File: src/rtl/sqrt_arbiter.sv
// sqrt_arbiter: round-robin sequencer sharing one square-root core among N_REQ requesters.
// The core is started by releasing its reset, so core_rst_n_o is the launch strobe.
module sqrt_arbiter #(
    parameter int N_REQ   = 4,
    parameter int TIMEOUT = 255
) (
    input  logic                       clk,
    input  logic                       rst_n,
    input  logic [N_REQ-1:0]           req_valid_i,
    input  logic [16*N_REQ-1:0]        req_valor_i,
    output logic [N_REQ-1:0]           req_ready_o,
    output logic                       rsp_valid_o,
    output logic [$clog2(N_REQ)-1:0]   rsp_id_o,
    output logic [7:0]                 rsp_root_o,
    output logic                       rsp_err_o,
    input  logic                       rsp_ready_i,
    output logic                       core_rst_n_o,
    output logic [15:0]                core_valor_o,
    input  logic                       core_ready_i,
    input  logic [7:0]                 core_root_i,
    output logic                       busy_o
);
    localparam int IDW = $clog2(N_REQ);
    localparam int CW  = $clog2(TIMEOUT + 1);
    localparam logic [CW-1:0] CNT_MAX = CW'(TIMEOUT);

    typedef enum logic [1:0] {IDLE, LAUNCH, RUN, RESP} state_t;

    state_t         state;
    logic [IDW-1:0] ptr, gnt, gnt_nxt, off;
    logic [IDW:0]   sum;
    logic [N_REQ-1:0] rot;
    logic [15:0]    gnt_valor;
    logic [CW-1:0]  cnt;

    // Rotate valids so index 0 is the pointer, then take the lowest set bit.
    always_comb begin
        rot = N_REQ'({req_valid_i, req_valid_i} >> ptr);
        off = '0;
        for (int i = N_REQ - 1; i >= 0; i--)
            if (rot[i]) off = IDW'(i);
        sum = {1'b0, ptr} + {1'b0, off};
        gnt = IDW'(sum >= (IDW+1)'(N_REQ) ? sum - (IDW+1)'(N_REQ) : sum);
        gnt_nxt = (gnt == IDW'(N_REQ - 1)) ? '0 : gnt + IDW'(1);
        gnt_valor = '0;
        for (int i = 0; i < N_REQ; i++)
            if (gnt == IDW'(i)) gnt_valor = req_valor_i[16*i +: 16];
    end

    assign req_ready_o  = (state == IDLE && rst_n && |req_valid_i) ? N_REQ'(1) << gnt : '0;
    assign rsp_valid_o  = state == RESP;
    assign busy_o       = state != IDLE;
    assign core_rst_n_o = state == RUN || state == RESP;

    always_ff @(posedge clk or negedge rst_n) begin
        if (!rst_n) begin
            state        <= IDLE;
            ptr          <= '0;
            rsp_id_o     <= '0;
            rsp_root_o   <= '0;
            rsp_err_o    <= 1'b0;
            core_valor_o <= '0;
            cnt          <= '0;
        end else begin
            case (state)
                IDLE: if (|req_valid_i) begin
                    core_valor_o <= gnt_valor;
                    rsp_id_o     <= gnt;
                    ptr          <= gnt_nxt;
                    state        <= LAUNCH;
                end
                LAUNCH: begin
                    cnt   <= '0;
                    state <= RUN;
                end
                RUN: begin
                    cnt <= (cnt == CNT_MAX) ? cnt : cnt + CW'(1);
                    // Ready during the first two RUN cycles is stale boot noise.
                    if (cnt >= CW'(2) && core_ready_i) begin
                        rsp_root_o <= core_root_i;
                        rsp_err_o  <= 1'b0;
                        state      <= RESP;
                    end else if (cnt == CNT_MAX) begin
                        rsp_root_o <= '0;
                        rsp_err_o  <= 1'b1;
                        state      <= RESP;
                    end
                end
                RESP: if (rsp_ready_i) state <= IDLE;
                default: state <= IDLE;
            endcase
        end
    end
endmodule

File: config.mk
export PLATFORM = asap7
export DESIGN_NAME = sqrt_arbiter
export DESIGN_NICKNAME = d
export VERILOG_FILES = /design/src/rtl/sqrt_arbiter.sv
export SDC_FILE = /design/constraint.sdc
export NUM_CORES = 1
export LEC_CHECK = 0
export BUFFER_PORTS_ARGS = -buffer_cell BUFx2_ASAP7_75t_R
export CAP_MARGIN = 20
export CORE_MARGIN = 1.2
export CORE_UTILIZATION = 45
export CORNER = WC
export DETAILED_ROUTE_END_ITERATION = 16
export PLACE_DENSITY = 0.75
export SLEW_MARGIN = 20
export SYNTH_ARGS = -nofsm -noshare
export SYNTH_HDL_FRONTEND = slang
export SYNTH_SLANG_ARGS = --single-unit
File: constraint.sdc
# times in ps, capacitances in fF
create_clock -name clk -period 950 [get_ports clk]
set_clock_uncertainty 15 [all_clocks]
set_input_delay 47.5 -clock clk [delete_from_list [all_inputs] [get_ports clk]]
set_output_delay 47.5 -clock clk [all_outputs]
set_load 10 [all_outputs]
Word-level counts from Yosys, hierarchy flattened. Cells that the tools add are included.

Register bits after elaboration: 39. Latch bits: 0. Memory bits (writable): 0. Memory bits (read-only): 0. Bits of input ports: 80. Output and inout bits: 34. Word-level logic and storage cells: 62. Memories: 0.

$add $sub $neg: 4. $mul: 0. Divide/modulo/power cells: 0. $lt $le $gt $ge: 2. Equal/unequal tests: 11. Shifts and indexed selects: 2. Mux-type cells: 22. Bitwise operators: 0. Reductions and logical operators: 14.

Operators with widths (number): 16-bit 2-to-1 mux (4); 8-bit 2-to-1 mux (3); 2-bit 2-to-1 mux (10); 8-bit case mux with 2 select lines (1); 8-bit by 1-bit adder with 8-bit output (second input constant) (1); 2-bit == test (second input constant) (4); 8-bit == test (second input constant) (1); 8-bit by 2-bit >= comparator with 1-bit output (second input constant) (1); 2-bit case mux with 4 select lines (1); 8-bit by 2-bit right shift with 4-bit output (1); 2-bit AND reduction (3); 2-bit nonzero test (3); 2-bit by 1-bit == test with 1-bit output (second input constant) (2); 2-bit zero test (2); 4-bit 2-to-1 mux (1); 2-bit by 1-bit inequality test with 1-bit output (second input constant) (2); 4-bit OR reduction (1); 1-bit by 2-bit left shift with 4-bit output (first input constant) (1); 2-bit by 2-bit adder with 3-bit output (1); 3-bit >= comparator (second input constant) (1); 1-bit logical AND (3); 3-bit by 1-bit inequality test with 1-bit output (second input constant) (1); 3-bit AND reduction (1); 2-bit by 1-bit adder with 2-bit output (second input constant) (1); 4 further kinds (5).

Logic depth before layout (Yosys ltp). Gate-level depths: netlist of run 1.

Word-level depth: 13. Mapped depth: 8. Gate-level depth less buffers: 6.

Worst setup path before layout of run 1. Ideal clock, no wire load.

Path kind: flip-flop to output port. Start: register ptr[1]. End: output req_ready_o[2]. Arrival time: 421.5 ps. Data required time: 887.5 ps. Setup slack: 466.0 ps. Cell stages (with the launch flop): 7. Path buffers: 1. Cells stage by stage: DFFASRHQNx1 -> INVx2 -> AO21x1 -> AO32x1 -> AO22x1 -> BUFx2 -> AND3x1.

Cells in the longest elaborated chain, start to end: 10. Elaborated cells on any way between the ends: 11. Those cells by class: 2 x add/sub; 1 x order compare; 2 x shift; 6 x mux.

Ends and longest elaborated chain: start: declaration (line 30) `logic [IDW-1:0] ptr, gnt, gnt_nxt, off;`; start signal: assignment (line 69) `ptr <= gnt_nxt;`; 8-bit by 2-bit right shift with 4-bit output (line 38) `rot = N_REQ'({req_valid_i, req_valid_i} >> ptr);`; 2-bit 2-to-1 mux (4 in series) (line 41) `if (rot[i]) off = IDW'(i);`; 2-bit by 2-bit adder with 3-bit output * (line 42) `sum = {1'b0, ptr} + {1'b0, off};`; 3-bit >= comparator or 2-bit by 1-bit subtractor with 2-bit output (tied branches) (line 43) `gnt = IDW'(sum >= (IDW+1)'(N_REQ) ? sum - (IDW+1)'(N_REQ) : sum);`; 2-bit 2-to-1 mux * (line 43); 1-bit by 2-bit left shift with 4-bit output * (line 50) `assign req_ready_o = (state == IDLE && rst_n && |req_valid_i) ? N_REQ'(1) << gnt : '0;`; 4-bit 2-to-1 mux * (line 50); end: declaration (line 11) `output logic [N_REQ-1:0] req_ready_o,`.

Every way passes the cells marked *; elsewhere a longest branch is shown, timed or not.

Final worst setup path of run 1.
Start: register ptr[0]. End: output req_ready_o[3].

The elaborated chain is that of the path after synthesis.

==> results of run 1 <==
## worst max path at each step
stage	from	to	slack, ps	depth (start not counted)
3_3_place_gp	ptr[1]	req_ready_o[2]	452	6
2_1_floorplan	ptr[1]	req_ready_o[2]	466	6
6_report	ptr[0]	req_ready_o[3]	329	5
5_1_grt	ptr[0]	req_ready_o[3]	309	5
3_5_place_dp	ptr[0]	req_ready_o[0]	444	5
4_1_cts	ptr[0]	req_ready_o[0]	339	5
## layer usage
layer / routed length (um) / track usage [%]
M4: 114 / 2.03
M3: 467 / 17.5
M7: 0 / 0
M5: 113 / 5.49
M6: 0 / 0
M2: 297 / 18.2
## state kept, by name, summed over array words and instances, names as in the netlist
name / count
core_valor_o: 16
cnt: 8
rsp_id_o: 2
state: 2
rsp_err_o: 1
rsp_root_o: 8
ptr: 2
## worst min-delay path, delay by kind of cell
kind	cells	cell delay (ps)
buf+inv	3	111
## power groups by stage
stage | Sequential, mW | Clock, mW | Combinational (mW)
2_1_floorplan | 0.0708 | 0 | 0.142
3_3_place_gp | 0.0739 | 0 | 0.162
3_5_place_dp | 0.0742 | 0 | 0.163
4_1_cts | 0.0730 | 0.0225 | 0.165
5_1_grt | 0.0743 | 0.0237 | 0.175
6_report | 0.0730 | 0.0222 | 0.169
## logic make-up (layout without fill, tap and decap cells)
family | Yosys count | after routing
buffers and inverters | 58 | 209
other | 1 | 39
flip-flops | 39 | 39
AO/OA/AOI/OAI | 108 | 108
AND/OR/NAND/NOR | 52 | 52
## cell type report
type,instances,share of cell area (%)
Clock inverter,2,0.346
Sequential cell,39,29.2
Multi-Input combinational cell,160,35.7
Tie cell,39,3.37
Tap cell,64,3.69
Clock buffer,6,1.12
Timing Repair Buffer,157,22.6
Inverter,44,3.95
## through the flow
stage	util [%]	cells	hold WS [ps]	cell area (um2)	setup WS (ps)
2_1_floorplan	-	296	4.25	38.0	466
3_3_place_gp	60.8	461	51.4	46.8	452
3_5_place_dp	60.8	461	52.8	46.8	444
4_1_cts	63.8	490	0.460	49.1	339
5_1_grt	65.8	511	0.608	50.6	309
6_report	65.8	511	6.95	50.6	329
## cell usage in the layout, fill, tap and decap left out, types with 2 or more instances in the layout
cell	netlist	routed
OR2x4	2	2
AND3x1	9	9
DFFASRHQNx1	39	39
INVx1	40	40
AO21x1	20	20
OR4x1	2	2
OR3x1	8	8
AOI21x1	5	5
OAI21x1	4	4
AND2x2	8	8
OA22x2	15	15
INVx2	3	3
NAND2x1	4	4
AO221x1	16	16
AO22x1	26	26
OA21x2	8	8
BUFx2	9	162
INVx3	1	2
NOR2x1	14	14
AO32x1	5	5
TIEHIx1	1	39
OAI22x1	2	2
OA211x2	4	4
==> flow_summary_export.csv, run 1 <==
group,metric,value,unit
floorplanning,die_area,130,um2
timing,max_slew.worst_pin.slew,237,ps
worst_setup_path,rrSetupSlack,432,ps
cts,clock_sinks,39,
floorplanning,die_w,11.4,um
layout,drive_gt1_share,47.2,%
pwr,pwr_density_cell,5210,mW/mm2
floorplanning,io-pin-count,114,
pwr,clock_power_share,8.4,%
cts,cts_resized,0,
yosys,ys_seq_elements,39,
floorplanning,die_h,11.4,um
worst_setup_path,arrival,558,ps
worst_setup_path,cp_cell_sequence,"INVx1, AO22x1, AO21x1, AND3x1, BUFx2",
yosys,synthTopCellsByCount,"40 x INVx1, 39 x DFFASRHQNx1, 26 x AO22x1, 20 x AO21x1, 16 x AO221x1",
yosys,yosys-top-cells-area,"DFFASRHQNx1 41%, AO22x1 9.4%, AO221x1 6.4%",
route,drtAntennaViolNets,0,
floorplanning,core,77.0,um2
layout,syn2layout_area_growth,39.5,%
yosys,post_synth_inst_count,258,
timing,rsz0062_at_grt,"false",
layout,num_antenna_cells,0,
timing,finalSetupTns,0,ps
grt,overflow,0,
route,route.detailed.drc,0,
route,num_vias,3469,
timing,max_freq,1610,MHz
cts,cts_setup_buffers,0,
worst_setup_path,crit_buf_inv,2,
yosys,synth_compound_area_share,36.7,%
route,vias_per_cell,6.79,
yosys,synthFlopType,"DFFASRHQNx1",
grt,grt_max_degree,29,
floorplanning,start_util,47.1,%
yosys,synth.distinct_cells,34,
job,maxCapViolations,0,
pwr,internal_power,131,uW
placement,dp_hpwl,717,um
worst_setup_path,start_kind,"flop",
worst_setup_path,r2r-end,"core_valor_o[9]",
placement,port_buffers,113,
timing,setup_violations,0,
yosys,yosysTopAreaCellShare,40.7,%
yosys,synth_most_common_cell,"INVx1",
worst_setup_path,required,888,ps
timing,period_needed,621,ps
cts,hold_buffers,21,
timing,final.period_utilization,65.4,%
worst_setup_path,rr_worst_depth,6,
yosys,synth-xor-area-share,0,%
grt,grt_pass1_wl,1460,um
layout,nFillCells,460,
grt,grt_pass1_vias,3155,
yosys,yosys.area_share.simple,13.1,%
grt,grt_usage,8.80,%
cts,cts_htree_levels,2,
worst_setup_path,path_class,"flop to output pin",
placement,gp_congestion,0.548,
worst_setup_path,cpLargestDelayFamily,"compound AO/OA/AOI/OAI gates",
timing,hold_violations,0,
pwr,power.switching,132,uW
cts,clkTransAtPathRegs,59,ps
pwr,irDropWorstVdd,1.41,mV
worst_setup_path,end_kind,"output pin",
cts,insertion_delay,83,ps
yosys,synth_area_leader_cell,"DFFASRHQNx1",
cts,cts_buffers,5,
yosys,synth_fa_ha_area_share,0,%
floorplanning,row_count,32,
yosys,async_reset_ff_share,100,%
pwr,total_power,264,uW
pwr,leakage,477,nW
route,wl_per_cell,1.94,um
worst_setup_path,worst_path_max_delay_cell,"DFFASRHQNx1",
yosys,ys_warn_count,1,
layout,final-seq-area,14.8,um2
worst_hold_path,hold_path.class,"input pin to async pin",
cts,clockBufferDepth,2,
layout,finalNetCount,526,
pwr,pwr-share-comb,63.9,%
pwr,share_seq_of_total_power,27.7,%
timing,max-slew-margin-rel,26.0,%
cts,clockRootBuffer,"BUFx2",
route,wirelength,992,um
yosys,syn_area,36.3,um2
yosys,syn_area_per_cell,0.141,um2
layout,multi_input_area,18.1,um2
worst_setup_path,critPathMaxFanout,17,
route,drt_first_pass_iters,4,
outcome,status,"finished clean",
pwr,power.share.switching,50.0,%
worst_setup_path,slowest_delay,136,ps
yosys,synth_comb_area_leader,"compound AO/OA/AOI/OAI gates",
timing,slew_violations,0,
route,drt_iter0_drc,191,
worst_setup_path,rr_startpoint,"ptr[0]",
cts,cts_tree,"done",
yosys,seq_area_frac_synth,40.7,%
(Power assumes the default switching activity.)
==> inputs of run 2 (changes only) <==
==> constraint.sdc (replaced) <==
# times in ps, capacitances in fF
create_clock -name clk -period 590 [get_ports clk]
set_clock_uncertainty 15 [all_clocks]
set_input_delay 29.5 -clock clk [delete_from_list [all_inputs] [get_ports clk]]
set_output_delay 29.5 -clock clk [all_outputs]
set_load 10 [all_outputs]
==> flow_summary_export.csv, run 2 (same netlist as run 1, synthesis figures left out) <==
group,metric,value,unit
outcome,status,"finished clean",
grt,overflow,0,
timing,max_freq,1790,MHz
layout,num_antenna_cells,0,
cts,clockBufferDepth,2,
worst_setup_path,required,546,ps
cts,insertion_delay,79,ps
cts,clkTransAtPathRegs,53,ps
pwr,share_seq_of_total_power,26.2,%
route,num_vias,3576,
layout,drive_gt1_share,51.0,%
worst_setup_path,crit_end,"req_ready_o[3]",
grt,grt_max_degree,28,
floorplanning,die_w,11.4,um
timing,max-slew-margin-rel,25.5,%
layout,utilization,68.4,%
pwr,power.switching,216,uW
placement,gp_congestion,0.566,
worst_setup_path,start_kind,"flop",
timing,whs,5.56,ps
worst_setup_path,rr_worst_depth,5,
grt,grt_usage,9.34,%
floorplanning,row_count,32,
cts,cts_htree_levels,2,
worst_setup_path,crit_start,"ptr[0]",
floorplanning,core,77.0,um2
timing,final.period_utilization,94.5,%
layout,top_register,"core_valor_o",
grt,grt_pass1_wl,1540,um
placement,dp_hpwl,716,um
timing,setup_violations,0,
timing,slew_violations,0,
pwr,power.share.switching,48.3,%
timing,max_slew.worst_pin.slew,238,ps
timing,period_needed,557,ps
cts,cts_buffers,5,
pwr,internal_power,231,uW
pwr,pwr-share-comb,65.7,%
timing,hold_violations,0,
worst_setup_path,rr_startpoint,"state[1]",
worst_setup_path,rrSetupSlack,72,ps
job,maxCapViolations,0,
route,drtAntennaViolNets,0,
cts,clockRootBuffer,"BUFx2",
layout,final_common_cell,"BUFx2",
pwr,leakage,507,nW
layout,most-common-layout-cells,"189 x BUFx2, 40 x INVx1, 39 x DFFASRHQNx1, 39 x TIEHIx1, 25 x AO22x1",
route,vias_per_cell,6.66,
worst_setup_path,critPathMaxFanout,17,
worst_setup_path,end_kind,"output pin",
route,wirelength,1010,um
route,route.detailed.drc,0,
route,drt_first_pass_iters,4,
layout,largestRegisters,"core_valor_o (16), cnt (8), rsp_root_o (8)",
floorplanning,io-pin-count,114,
pwr,irDropWorstVdd,2.47,mV
floorplanning,die_area,130,um2
layout,syn2layout_area_growth,45.1,%
grt,grt_pass1_vias,3348,
route,drt_iter0_drc,93,
timing,rsz0062_at_grt,"false",
placement,port_buffers,113,
layout,largest_reg_flops,16,
floorplanning,die_h,11.4,um
cts,clock_sinks,39,
cts,cts_tree,"done",
timing,finalSetupTns,0,ps
worst_hold_path,hold_path.class,"input pin to flop",
worst_setup_path,arrival,513,ps
worst_setup_path,r2r-end,"core_valor_o[12]",
worst_hold_path,hold_depth,3,
route,wl_per_cell,1.87,um
worst_setup_path,path_class,"flop to output pin",
floorplanning,start_util,47.1,%
pwr,clock_power_share,8.1,%
layout,finalNetCount,553,
pwr,pwr_density_cell,8510,mW/mm2
==> run 2: stage by stage <==
stage / power, mW / setup slack [ps] / instances / cell area [um2]
after global routing: 0.464 / 12.7 / 537 / 52.6
after detailed placement: 0.382 / 102 / 461 / 46.8
final: 0.448 / 32.6 / 537 / 52.6
after global placement: 0.380 / 108 / 461 / 46.8
after CTS: 0.445 / 2.70 / 535 / 52.4
after floorplan: 0.342 / 122 / 296 / 38.0
==> run 2: timing repair <==
item / CTS / global route
setup buffers: 0 / 1
resized for setup: 0 / 4
hold endpoints to repair: 38 / 1
hold buffers: 67 / 1
setup endpoints to repair: 0 / 4
==> run 2: worst min path at each step <==
stage,startpoint,to
after global placement,rsp_ready_i,state[1]
final,req_valor_i[33],core_valor_o[1]
after floorplan,rst_n,cnt[0]
after CTS,req_valor_i[1],core_valor_o[1]
after detailed placement,rsp_ready_i,state[1]
after global routing,req_valor_i[33],core_valor_o[1]
==> run 2: power by group through the flow <==
stage          clock, mW  combinational (mW)  sequential [mW]
3_3_place_gp           0               0.261            0.119
3_5_place_dp           0               0.263            0.119
4_1_cts           0.0366               0.291            0.118
6_report          0.0363               0.294            0.117
5_1_grt           0.0386               0.306            0.119
2_1_floorplan          0               0.228            0.114
==> run 2: routing by layer <==
metal  up-vias  global-route usage [%]  wire length [um]
M7           -                       0                 0
M3         263                    19.1               473
M6           0                       0                 0
M5           0                    4.90               104
M4          85                    2.51               120
M1        1333                       -                 -
M2        1895                    19.2               308
==> run 2: cell type report <==
class / count / area, um2
multi-input combinational: 160 / 18.1
tie: 39 / 1.71
inverter: 44 / 2.00
tap: 64 / 1.87
clock buffer: 7 / 0.744
fill: 442 / 24.3
sequential: 39 / 14.8
timing repair buffer: 184 / 13.4
==> run 2: worst max-delay path, cell delays in order (launching register included) <==
cell         delay [ps]
DFFASRHQNx1         134
INVx1                67
AO22x1               56
AO21x2               66
AND3x1               47
BUFx2                60
